### config.mk
export PLATFORM = asap7
export DESIGN_NAME = gcd_engine_param
export DESIGN_NICKNAME = d
export VERILOG_FILES = /design/src/rtl/gcd_pkg.sv /design/src/rtl/gcd_step.sv /design/src/rtl/gcd_engine_param.sv
export SDC_FILE = /design/constraint.sdc
export NUM_CORES = 1
export LEC_CHECK = 0
export BUFFER_PORTS_ARGS = -buffer_cell BUFx2_ASAP7_75t_R
export CAP_MARGIN = 20
export CORE_MARGIN = 1
export CORE_UTILIZATION = 58
export CORNER = TC
export DETAILED_ROUTE_END_ITERATION = 16
export PLACE_DENSITY_LB_ADDON = 0.1
export REMOVE_ABC_BUFFERS = 1
export SETUP_SLACK_MARGIN = 50.0
export SLEW_MARGIN = 20
export SYNTH_ARGS = -nofsm -noshare
export SYNTH_HDL_FRONTEND = slang
export SYNTH_SLANG_ARGS = --single-unit
### constraint.sdc
# times in ps, capacitances in fF
create_clock -name clk -period 590 [get_ports clk]
set_input_delay 0 -clock clk [delete_from_list [all_inputs] [get_ports clk]]
set_output_delay 0 -clock clk [all_outputs]
set_load 10 [all_outputs]
### src/rtl/gcd_pkg.sv
// Shared definitions for the parametrised GCD coprocessor.
//   state_t    : engine FSM states (IDLE waits for a request, CALC iterates)
//   MODE_SUB   : subtractive Euclid algorithm select
//   MODE_STEIN : binary Stein algorithm select
package gcd_pkg;

  typedef enum logic [0:0] {
    IDLE = 1'b0,
    CALC = 1'b1
  } state_t;

  localparam logic MODE_SUB   = 1'b0;
  localparam logic MODE_STEIN = 1'b1;

endpackage

### src/rtl/gcd_step.sv
// One combinational GCD iteration in either algorithm.
//   mode_i          : MODE_SUB or MODE_STEIN
//   a_i, b_i, k_i   : current operands and Stein common-power-of-two count
//   a_o, b_o, k_o   : operands and count after one step
//   eq_o            : operands are equal, so the run is complete
module gcd_step
  import gcd_pkg::*;
#(
  parameter int WIDTH = 32,
  parameter int K_W   = $clog2(WIDTH) + 1
) (
  input  logic             mode_i,
  input  logic [WIDTH-1:0] a_i,
  input  logic [WIDTH-1:0] b_i,
  input  logic [K_W-1:0]   k_i,
  output logic [WIDTH-1:0] a_o,
  output logic [WIDTH-1:0] b_o,
  output logic [K_W-1:0]   k_o,
  output logic             eq_o
);

  always_comb begin
    a_o  = a_i;
    b_o  = b_i;
    k_o  = k_i;
    eq_o = (a_i == b_i);
    if (!eq_o) begin
      if (mode_i == MODE_SUB) begin
        if (a_i < b_i) b_o = b_i - a_i;
        else           a_o = a_i - b_i;
      end else begin
        // Stein: strip shared factors of two first, then lone factors,
        // and only subtract once both operands are odd.
        if (!a_i[0] && !b_i[0]) begin
          a_o = a_i >> 1;
          b_o = b_i >> 1;
          k_o = k_i + K_W'(1);
        end else if (!a_i[0]) begin
          a_o = a_i >> 1;
        end else if (!b_i[0]) begin
          b_o = b_i >> 1;
        end else if (a_i < b_i) begin
          b_o = b_i - a_i;
        end else begin
          a_o = a_i - b_i;
        end
      end
    end
  end

endmodule

### src/rtl/gcd_engine_param.sv
// Parametrised GCD coprocessor engine (subtractive Euclid or binary Stein).
//   clk, reset         : clock, asynchronous active-high reset
//   clk_en             : step enable; everything but done freezes when low
//   start, abort, mode : request, cancel, algorithm select (sampled at accept)
//   op_a, op_b         : operands (sampled at accept)
//   result, iter       : last GCD, step count of last/current run (saturating)
//   busy, done         : computing, one-cycle completion pulse
//   zero_err, aborted  : both operands were zero, last run was cancelled
module gcd_engine_param
  import gcd_pkg::*;
#(
  parameter int WIDTH  = 32,
  parameter int ITER_W = 16,
  parameter int K_W    = $clog2(WIDTH) + 1
) (
  input  logic              clk,
  input  logic              reset,
  input  logic              clk_en,
  input  logic              start,
  input  logic              abort,
  input  logic              mode,
  input  logic [WIDTH-1:0]  op_a,
  input  logic [WIDTH-1:0]  op_b,
  output logic [WIDTH-1:0]  result,
  output logic [ITER_W-1:0] iter,
  output logic              busy,
  output logic              done,
  output logic              zero_err,
  output logic              aborted
);

  state_t              state_q, state_d;
  logic [WIDTH-1:0]    a_q, a_d, b_q, b_d;
  logic [K_W-1:0]      k_q, k_d;
  logic [ITER_W-1:0]   iter_q, iter_d;
  logic [WIDTH-1:0]    result_q, result_d;
  logic                mode_q, mode_d;
  logic                done_q, done_d;
  logic                zero_err_q, zero_err_d;
  logic                aborted_q, aborted_d;

  logic [WIDTH-1:0]    step_a, step_b;
  logic [K_W-1:0]      step_k;
  logic                step_eq;

  function automatic logic [ITER_W-1:0] sat_inc(input logic [ITER_W-1:0] v);
    return (&v) ? v : v + ITER_W'(1);
  endfunction

  gcd_step #(.WIDTH(WIDTH), .K_W(K_W)) u_step (
    .mode_i (mode_q),
    .a_i    (a_q),
    .b_i    (b_q),
    .k_i    (k_q),
    .a_o    (step_a),
    .b_o    (step_b),
    .k_o    (step_k),
    .eq_o   (step_eq)
  );

  // State and datapath registers
  always_ff @(posedge clk or posedge reset) begin
    if (reset) begin
      state_q    <= IDLE;
      a_q        <= '0;
      b_q        <= '0;
      k_q        <= '0;
      iter_q     <= '0;
      result_q   <= '0;
      mode_q     <= MODE_SUB;
      done_q     <= 1'b0;
      zero_err_q <= 1'b0;
      aborted_q  <= 1'b0;
    end else begin
      state_q    <= state_d;
      a_q        <= a_d;
      b_q        <= b_d;
      k_q        <= k_d;
      iter_q     <= iter_d;
      result_q   <= result_d;
      mode_q     <= mode_d;
      done_q     <= done_d;
      zero_err_q <= zero_err_d;
      aborted_q  <= aborted_d;
    end
  end

  // Next-state logic; done_d defaults low so the pulse always self-clears,
  // even on edges where clk_en is low.
  always_comb begin
    state_d    = state_q;
    a_d        = a_q;
    b_d        = b_q;
    k_d        = k_q;
    iter_d     = iter_q;
    result_d   = result_q;
    mode_d     = mode_q;
    done_d     = 1'b0;
    zero_err_d = zero_err_q;
    aborted_d  = aborted_q;
    case (state_q)
      IDLE: begin
        if (start && clk_en && !abort) begin
          a_d        = op_a;
          b_d        = op_b;
          k_d        = '0;
          iter_d     = '0;
          mode_d     = mode;
          aborted_d  = 1'b0;
          zero_err_d = (op_a == '0) && (op_b == '0);
          // gcd(x, 0) = x, so a zero operand completes without iterating.
          if ((op_a == '0) || (op_b == '0)) begin
            result_d = op_a | op_b;
            done_d   = 1'b1;
          end else begin
            state_d = CALC;
          end
        end
      end
      CALC: begin
        if (abort) begin
          state_d   = IDLE;
          aborted_d = 1'b1;
        end else if (clk_en) begin
          if (step_eq) begin
            result_d = a_q << k_q;
            done_d   = 1'b1;
            state_d  = IDLE;
          end else begin
            a_d    = step_a;
            b_d    = step_b;
            k_d    = step_k;
            iter_d = sat_inc(iter_q);
          end
        end
      end
      default: state_d = IDLE;
    endcase
  end

  // Outputs
  always_comb begin
    result   = result_q;
    iter     = iter_q;
    busy     = (state_q == CALC);
    done     = done_q;
    zero_err = zero_err_q;
    aborted  = aborted_q;
  end

endmodule

==> reports/metrics.yaml, run 1 <==
coreArea_um2: 331
holdPathEnd: "result[23]"
synthArstFlopShare_pct: 100
reg2regPathDepth: 9
m3WireLength_mm: 2.83
cts.clk_slew.worst_paths_ps: 17
via_count: 18200
die_h_um: 20.3
cap_viol_max_count: 0
period_needed_ps: 531
drtIter0Drc: 608
ys_seq_area_share_pct: 23.9
power_density_nw_per_um2: 10500
synthCells: 1573
slew_headroom_pct: 31.0
yosysTopAreaCellShare_pct: 23.9
syn_area_um2: 195
regToRegEndpoint: "b_q[19]"
fmax_mhz: 1880
area_delta_synth_final_pct: 17.3
cp_common_cell: "OR4x1"
timing.critical_path.buf_inv: 0
start_kind: "flop"
insertion_delay_ps: 89
synth.avg_cell_area_um2: 0.124
first_pass_iters: 4
num_io_pins: 122
ys_ff_latch: 123
fin_skew_ps: 7.13
grt_pass1_vias: 15400
ctsResizeCount: 0
ctsRootBufferMaster: "BUFx4"
worstPathCellList: "XOR2x2, OR4x1, OR4x1, OR4x1, OAI21x1, AO221x1, AO221x1, AO21x1, OA21x2"
status: "finished, final reports clean"
wl_per_cell_um: 2.82
crit_family: "compound AO/OA/AOI/OAI gates"
yosysWarnings: 1
worstPathArrival_ps: 598
grt_usage_pct: 16.9
num_rows: 67
rsz0062_at_grt: "false"
cts.htree.levels: 4
fin_setup_tns_ps: 0
wl_m4_mm: 1.01
die_area_um2: 414
io_buffer_count: 121
final_layout_size_suffix_gt1_share_pct: 48.2
place_area_um2: 207
critPathSlowestCell: "AO221x1"
synth_fa_ha_area_share_pct: 1.96
grt_max_degree: 124
drc: 0
dp_hpwl_mm: 4.17
max_stage_delay_ps: 92
drv_slew: 0
cts.sink_count: 123
synth-compound-area-share_pct: 35.9
cts_buffers: 17
reg2reg_slack_ps: 59
finish.instance_area_um2: 229
nNetsFinal: 2028
wl_m2_mm: 1.92
required_ps: 658
power_leakage_uw: 0.174
min_from: "op_a[23]"
worst_pin_slew_ps: 221
synthXorXnorAreaFrac_pct: 9.20
ir_drop_mv: 3.73
ys_types: 45
dp_slack_ps: 67.8
cp_max_fo: 13
synthSimpleGateAreaFrac_pct: 21.1
ant_nets: 0
gr-total-overflow: 0
initial_utilization_pct: 58.9
hold_viol: 0
finalSetupViolations: 0
hold_depth: 5
p_total_uw: 2410
path_class: "reg -> reg"
synth_largest_area_cell: "DFFASRHQNx1"
min_period_over_period_pct: 90.0
hold_path_class: "in -> reg"
clockBufferDepth: 2
r2r-start: "a_q[17]"
cts_tree: "done"
routed_via_density: 8.66
setup_slack_ps: 59.2
wl_mm: 5.93
synth_comb_area_leader: "compound AO/OA/AOI/OAI gates"
die_x_um: 20.3
synthFlopType: "DFFASRHQNx1"
antenna_cells: 0
synthTopCellsByArea: "DFFASRHQNx1 (24%), OA21x2 (7.6%), XNOR2x2 (7.2%)"
grt_pass1_wl_mm: 8.69
crit_path_end_kind: "flop"
routabilityCongestion: 0.638
utilization_pct: 69.1
stage by stage:
step / instances / hold slack, ps
after CTS: 2088 / 0.0925
after detailed placement: 1867 / 29.4
after floorplan: 1576 / 7.08
after global routing: 2103 / 0.197
after global placement: 1867 / 29.8
final: 2103 / 3.44
logic make-up after synthesis:
| family | count (synthesis) |
|---|---|
| xor gates and xnor gates | 112 |
| buffers and inverters | 260 |
| DFF | 123 |
| and+or+nand+nor | 455 |
| AOI/OAI and AO/OA | 594 |
| adders and majority gates | 28 |
| other | 1 |
sequential cells by signal, indices dropped and copies added (netlist names):
signal	cells
k_q	6
b_q	32
done	1
zero_err	1
result	32
iter	16
busy	1
mode_q	1
aborted	1
a_q	32
worst max-delay path by stage:
stage | startpoint | to | slack [ps] | cells past startpoint
CTS | b_q[1] | a_q[23] | 55 | 12
global placement | b_q[1] | b_q[1] | 74 | 11
global route | a_q[17] | b_q[19] | 52 | 9
finish | a_q[17] | b_q[19] | 59 | 9
floorplan | busy | b_q[29] | -492 | 6
detailed placement | b_q[1] | b_q[1] | 68 | 11
layout make-up:
type	instances	area, um2
clock buffers	19	3.65
clock inverters	13	2.13
fillers	1828	102
inverters	141	6.21
multi-input cells	1190	133
flip-flops and latches	123	46.6
well taps	134	3.91
tie cells	123	5.38
repair buffers	360	27.9
synth_stat cells (all sizes together) (45+ instances only):
| master | instances |
|---|---|
| AND3 | 83 |
| OA211 | 50 |
| XNOR2 | 88 |
| INV | 141 |
| AO21 | 138 |
| AND2 | 124 |
| AO22 | 45 |
| OAI21 | 52 |
| BUF | 119 |
| DFFASRHQN | 123 |
| OR2 | 54 |
| OA21 | 146 |
| NAND2 | 94 |
| AO221 | 86 |
what timing repair did:
action	CTS	global route
hold endpoints to repair	227	38
setup endpoints to repair	0	25
hold buffers	189	9
setup buffers	0	3
worst reg2reg max path, delay by kind of cell (launching register included):
family | cells | stage delay (ps)
AO/OA/AOI/OAI | 5 | 222
XOR/XNOR | 1 | 43
flip-flops | 1 | 86
AND/OR/NAND/NOR | 3 | 160
layer usage:
layer | GRT usage, % | share of wire, %
M2 | 39.8 | 32
M3 | 33.4 | 48
M4 | 5.68 | 17
M5 | 3.93 | 3.0
M6 | 0 | 0.051
M7 | 0 | 0
cell usage in the layout (no fill, tap or decap), drive strengths merged, types with 3 or more instances in the layout:
| cell | netlist | final |
|---|---|---|
| BUF | 119 | 379 |
| INV | 141 | 150 |
| OA21 | 146 | 147 |
| AO21 | 138 | 138 |
| AND2 | 124 | 124 |
| DFFASRHQN | 123 | 123 |
| TIEHI | 1 | 123 |
| NAND2 | 94 | 94 |
| XNOR2 | 88 | 88 |
| AO221 | 86 | 86 |
| AND3 | 83 | 83 |
| OR2 | 54 | 54 |
| OAI21 | 52 | 52 |
| OA211 | 50 | 50 |
| AO22 | 45 | 45 |
| OR4 | 27 | 27 |
| NOR2 | 27 | 27 |
| MAJ | 26 | 26 |
| OR3 | 26 | 26 |
| XOR2 | 24 | 24 |
| AOI21 | 15 | 15 |
| AO32 | 13 | 13 |
| AO222 | 12 | 12 |
| OR5 | 9 | 9 |
| AO31 | 8 | 8 |
| OA31 | 6 | 6 |
| AND4 | 5 | 5 |
| AOI221 | 5 | 5 |
| AOI211 | 5 | 5 |
| NOR3 | 4 | 4 |
| AOI22 | 4 | 4 |
| OAI22 | 4 | 4 |
| CKINVDC | 0 | 4 |
| AO211 | 3 | 3 |
where the power goes:
| part | leakage (uW) | internal, uW | switching [uW] |
|---|---|---|---|
| clock | 0.00700 | 140 | 127 |
| combinational | 0.148 | 906 | 877 |
| sequential | 0.0198 | 260 | 101 |
Power figures use the tool's default switching activity.
==> run 2, diff against run 1 <==
Settings changed: CORE_UTILIZATION 58 to 45.
==> run 2 against run 1 <==
  * Die area is 26% higher
  * Clock-buffer cell count is 3 higher
  * Largest cell class unchanged
  * Critical path type unchanged
  * Register-to-register slack better by 2 ps
  * Power is 0.76% higher
  * Via count is 1.0% lower
==> reports/metrics.yaml, run 2 (synthesis gave the netlist of run 1 again) <==
routed_via_density: 8.43  # -2.6%
pwr-share-comb_pct: 73.6  # -0.4 points
via_count: 18000  # -1.0%
drv_slew: 0  # unchanged
hold_viol: 0  # unchanged
power.share.clock_pct: 11.5  # +0.4 points
status: "finished, final reports clean"
coreArea_um2: 427  # +29%
cts.clk_slew.worst_paths_ps: 15  # -2 ps
final_cell_mix: "BUFx2 (340), OA21x2 (146), INVx1 (139), AO21x1 (138)"
drc: 0  # unchanged
power_frac_seq_pct: 14.9  # about the same
finalSetupViolations: 0  # unchanged
path_class: "reg -> reg"
place_area_um2: 208  # +0.30%
hold_path_class: "in -> async"
worstPathArrival_ps: 599  # about the same
grt_usage_pct: 14.1  # -2.8 points
insertion_delay_ps: 94  # +4 ps
io_buffer_count: 121  # unchanged
num_io_pins: 122  # unchanged
p_sw_share_pct: 45.4  # -0.41 points
r2r-start: "b_q[0]"
dp_hpwl_mm: 4.54  # +9.0%
ir_drop_mv: 4.28  # +15%
cp_max_fo: 13  # unchanged
drtIter0Drc: 531  # -13%
fmax_mhz: 1890  # +0.44%
layout_commonest_cell: "BUFx2"
power_density_nw_per_um2: 10600  # +0.44%
period_needed_ps: 528  # -2.34 ps
fin_setup_tns_ps: 0  # unchanged
finish.instance_area_um2: 230  # +0.32%
cap_viol_max_count: 0  # unchanged
cts_buffers: 17  # unchanged
wl_per_cell_um: 2.91  # +3.4%
ctsRootBufferMaster: "BUFx4"
cts.sink_count: 123  # unchanged
power_leakage_uw: 0.176  # +0.74%
grt_pass1_wl_mm: 9.11  # +4.8%
first_pass_iters: 5  # +1
cts_tree: "done"
start_kind: "flop"
gr-total-overflow: 0  # unchanged
startpoint: "b_q[0]"
worst_pin_slew_ps: 223  # +2.44 ps
p_total_uw: 2430  # +0.76%
utilization_pct: 53.8  # -15 points
rsz0062_at_grt: "false"
min_period_over_period_pct: 89.6  # -0.40 points
reg2reg_slack_ps: 62  # +2 ps
die_area_um2: 521  # +26%
ant_nets: 0  # unchanged
nNetsFinal: 2045  # +0.84%
regToRegEndpoint: "b_q[14]"
initial_utilization_pct: 45.8  # -13 points
worstSetupEndpoint: "b_q[14]"
wl_mm: 6.23  # +5.1%
final_layout_size_suffix_gt1_share_pct: 48.6  # +0.44 points
nFillCells: 2341  # +28%
crit_path_end_kind: "flop"
grt_pass1_vias: 15400  # +0.058%
clockBufferDepth: 2  # unchanged
slew_headroom_pct: 30.3  # -0.76 points
antenna_cells: 0  # unchanged
die_x_um: 22.8  # +12%
cts.htree.levels: 4  # unchanged
required_ps: 661  # +3 ps
fin_skew_ps: 7.46  # +0.328 ps
routabilityCongestion: 0.641  # +0.42%
internal-power_uw: 1330  # +1.5%
grt_max_degree: 115  # -7.3%
num_rows: 76  # +13%
p_switching_uw: 1100  # -0.15%
reg2regPathDepth: 14  # +5
die_h_um: 22.8  # +12%
area_delta_synth_final_pct: 17.7
==> run 2: repair_timing <==
action                                  CTS  global route
hold buffers                            212             7
endpoints found under the setup margin    0            14
resized for setup                         0             1
hold endpoints to repair                145             7
setup buffers                             0             2
==> run 2: metrics by stage <==
stage               setup slack [ps]  hold slack (ps)  instances
finish                          61.6             3.38       2138
global route                    50.5           0.0892       2138
CTS                             61.4           0.0875       2128
detailed placement              72.5             26.6       1884
global placement                79.2             27.3       1884
floorplan                       -492             7.08       1576
==> run 2: worst min-delay path by stage <==
stage	start	to
after floorplan	op_b[0]	b_q[0]
after global placement	reset	b_q[24]
after detailed placement	reset	b_q[24]
after CTS	op_b[26]	b_q[26]
after global routing	op_a[22]	result[22]
final	reset	b_q[25]
==> run 2: critical path: stages, from the launching register on <==
cell and delay (ps):
DFFASRHQNx1 62, INVx1 26, AND2x2 34, FAx1 38
MAJx2 40, OA211x2 36, OAI21x1 19, AOI21x1 22
OR4x1 51, AOI21x1 36, BUFx10 42, AND2x2 25
AO221x1 24, BUFx2 19, AO22x1 22
==> run 2: cell type report <==
cell class / instances / area [um2] / area share (%)
multi-input combinational: 1189 / 133 / 57.9
sequential: 123 / 46.6 / 20.3
timing repair buffer: 378 / 28.7 / 12.5
inverter: 141 / 6.21 / 2.70
tie: 123 / 5.38 / 2.34
tap: 152 / 4.43 / 1.93
clock buffer: 22 / 4.30 / 1.87
clock inverter: 10 / 0.977 / 0.425
==> run 2: routing by layer <==
metal	up-vias	part of all wire [%]	routed length [um]	GRT usage, %
M7	-	0	0	0
M5	6	2.5	154	2.66
M1	6342	-	-	-
M3	1470	47	2960	27.8
M4	143	12	769	4.05
M6	0	0.048	3	0
M2	10100	38	2350	34.0
==> run 2: power groups by stage <==
| stage | Sequential (uW) | Combinational (uW) | Clock (uW) |
|---|---|---|---|
| 4_1_cts | 359 | 1760 | 283 |
| 5_1_grt | 366 | 1840 | 293 |
| 3_3_place_gp | 363 | 1710 | 0 |
| 2_1_floorplan | 399 | 1430 | 0 |
| 3_5_place_dp | 363 | 1710 | 0 |
| 6_report | 361 | 1790 | 280 |
==> run 3, diff against run 2 <==
Settings changed: ABC_AREA from default to 1, BUFFER_PORTS_ARGS -buffer_cell BUFx2_ASAP7_75t_R to default, DONT_BUFFER_PORTS from default to 1.
==> run 3 against run 2 <==
  * Core utilization down 0.59 points
  * Wire length grew 10%
  * Synthesized cell count grew 25%
  * Final cell count grew 20%
  * Worst hold slack got worse by 2.3 ps
  * Final area increased by 14%
  * Register-to-register slack improved by 3 ps
  * Die area rose by 14%
  * Global-route usage fell by 0.058 points
  * Power is 28% higher
  * Clock power increased by 28%
  * Critical endpoint unchanged
  * Largest cell class unchanged
==> reports/metrics.yaml, run 3 <==
nFillCells: 2880  # +23%
final_cell_mix: "BUFx2 (332), NOR2x1 (239), NAND2x1 (236), AOI21x1 (220), INVx1 (212)"
netlist_top_cells_count: "NOR2x1 (239), NAND2x1 (236), AOI21x1 (220)"
grt_pass1_vias: 17100  # +11%
io_buffer_count: 0  # -100%
cts_buffers: 17  # unchanged
dr.max_layer_used: "M6"
synthXorXnorAreaFrac_pct: 5.57  # -3.6 points
hold_ws_ps: 1.07  # -2.32 ps
finish.instance_area_um2: 263  # +14%
first_pass_iters: 4  # -1
path_class: "reg -> reg"
m3WireLength_mm: 3.41  # +15%
antenna_cells: 0  # unchanged
num_io_pins: 122  # unchanged
ys_types: 41  # -8.9%
critPathSlowestCell: "DFFASRHQNx1"
power_density_nw_per_um2: 11900  # +12%
dp_hpwl_mm: 5.31  # +17%
ir_drop_mv: 3.93  # -8.2%
via_count: 19300  # +7.3%
status: "finished, final reports clean"
synthArstFlopShare_pct: 100  # unchanged
initial_utilization_pct: 45.6  # -0.15 points
die_area_um2: 594  # +14%
synthTopCellsByArea: "DFFASRHQNx1 (21%), AOI21x1 (11%), NOR2x1 (9.3%)"
synthSimpleGateAreaFrac_pct: 31.0  # +9.9 points
die_x_um: 24.4  # +6.8%
required_ps: 653  # -8 ps
final_layout_size_suffix_gt1_share_pct: 31.1  # -17 points
ctsRootBufferMaster: "BUFx8"
drv_slew: 0  # unchanged
worstPathArrival_ps: 588  # -11 ps
gr-total-overflow: 0  # unchanged
grt_max_degree: 111  # -3.5%
synth_fa_ha_area_share_pct: 0.240  # -1.7 points
synthFlopType: "DFFASRHQNx1"
ant_nets: 0  # unchanged
cts.sink_count: 123  # unchanged
cts_tree: "done"
regToRegEndpoint: "b_q[14]"
drc: 0  # unchanged
die_h_um: 24.4  # +6.8%
fin_skew_ps: 7.74  # +0.273 ps
wl_m4_um: 763  # -0.78%
num_rows: 82  # +7.9%
insertion_delay_ps: 84  # -9 ps
ys_ff_latch: 123  # unchanged
reg2reg_slack_ps: 64  # +3 ps
grt_usage_pct: 14.0  # -0.058 points
routed_via_density: 7.56  # -10%
synth-compound-area-share_pct: 34.1  # -1.8 points
layout_commonest_cell: "BUFx2"
coreArea_um2: 494  # +16%
cts.clk_slew.worst_paths_ps: 13  # -2 ps
routabilityCongestion: 0.648  # +1.0%
clockBufferDepth: 2  # unchanged
startpoint: "a_q[30]"
yosysMostFrequentCell: "NOR2x1"
reg2regPathDepth: 12  # -2
worstSetupEndpoint: "b_q[14]"
cts.htree.levels: 4  # unchanged
period_needed_ps: 526  # -2.68 ps
synth.avg_cell_area_um2: 0.114  # -7.9%
cap_viol_max_count: 0  # unchanged
worst_pin_slew_ps: 219  # -3.96 ps
crit_path_end_kind: "flop"
start_kind: "flop"
fmax_mhz: 1900  # +0.51%
yosysWarnings: 1  # unchanged
wl_m2_mm: 2.49  # +6.0%
ys_seq_area_share_pct: 20.7  # -3.2 points
finalSetupViolations: 0  # unchanged
max_stage_delay_ps: 93  # +31 ps
syn_area_um2: 225  # +15%
synth_comb_area_leader: "compound AO/OA/AOI/OAI gates"
hold_path_class: "in -> async"
area_delta_synth_final_pct: 16.8
place_area_um2: 230  # +10%
power_leakage_uw: 0.193  # +10%
cp_max_fo: 64  # +51
min_period_over_period_pct: 89.1  # -0.45 points
wl_mm: 6.87  # +10%
drtIter0Drc: 303  # -43%
slew_headroom_pct: 31.5  # +1.2 points
rsz0062_at_grt: "false"
r2r-start: "a_q[30]"
synth_largest_area_cell: "DFFASRHQNx1"
grt_pass1_wl_mm: 10.0  # +10%
hold_viol: 0  # unchanged
yosysTopAreaCellShare_pct: 20.7  # -3.2 points
nNetsFinal: 2454  # +20%
wl_per_cell_um: 2.68  # -7.9%
synthCells: 1971  # +25%
worstPathCellList: "XNOR2x1, NAND2x2, NOR2x1, NAND2x2, NOR2x2, AND2x4, AOI21x1, OAI21x1, BUFx8, OA21x2, AOI21x1, BUFx2"
run 3: cell count changes in the layout (fill, tap and decap cells not counted), sizes merged, moves of 65 or more:
| cell | previous run | this run |
|---|---|---|
| NOR2 | 27 | 253 |
| AOI21 | 15 | 220 |
| NAND2 | 94 | 253 |
| OAI21 | 52 | 157 |
| INV | 151 | 241 |
| AO221 | 86 | 4 |
| XNOR2 | 88 | 23 |
run 3: worst min-delay path by stage:
stage              from    endpoint  slack, ps  cells past startpoint
5_1_grt           reset    iter[12]        0.6                      6
3_3_place_gp       mode      mode_q          8                      1
2_1_floorplan      mode      mode_q          8                      1
3_5_place_dp       mode      mode_q         10                      1
6_report          reset    iter[11]          1                      6
4_1_cts        op_b[23]  result[23]        0.2                      6
run 3: cells by family after synthesis:
logic type / count (synthesis)
simple gates: 726
compound gates: 710
buf+inv: 330
flops: 123
xor+xnor: 78
fa+ha+maj: 3
other cells: 1
run 3: critical path: cells and delay by family (launching register included):
kind                      cells  cell delay [ps]
xor gates and xnor gates      1               51
buffers and inverters         2               67
AOI/OAI and AO/OA             4              120
DFF                           1               93
and+or+nand+nor               5              130
run 3: through the flow:
step | worst slack, ps | util (%) | total power, uW | std cells | TNS, ps
2_1_floorplan | -468 | - | 2360 | 1994 | -43454
3_3_place_gp | 93.7 | 46.5 | 2640 | 2183 | 0
3_5_place_dp | 90.1 | 46.5 | 2640 | 2183 | 0
4_1_cts | 68.9 | 53.0 | 3080 | 2548 | 0
5_1_grt | 50.5 | 53.2 | 3220 | 2559 | 0
6_report | 64.3 | 53.2 | 3120 | 2559 | 0
run 3: final cells by class:
type                            count  area (um2)  area share, %
Multi-Input combinational cell   1517         160           60.7
Sequential cell                   123        46.6           17.7
Timing Repair Buffer              369        28.1           10.7
Inverter                          231        10.4           3.97
Tie cell                          123        5.38           2.05
Clock buffer                       17        5.31           2.02
Tap cell                          164        4.78           1.82
Clock inverter                     15        2.64           1.00
run 3: report_power, final:
part | total, uW | switching (uW) | leakage [uW] | internal, uW
registers | 406 | 111 | 0.0215 | 295
clock network | 359 | 152 | 0.0104 | 207
logic | 2350 | 1410 | 0.161 | 940
total | 3120 | 1670 | 0.193 | 1440
run 3: repair_timing:
action / CTS / global route
hold buffers: 333 / 0
hold endpoints to repair: 161 / 0
setup endpoints to repair: 0 / 17
setup buffers: 0 / 11
run 3: routing by layer:
layer	vias to the layer above	global-route usage (%)
M3	1212	28.8
M5	2	3.26
M4	162	3.65
M2	10800	32.5
M1	7200	-
M6	0	0
M7	-	0
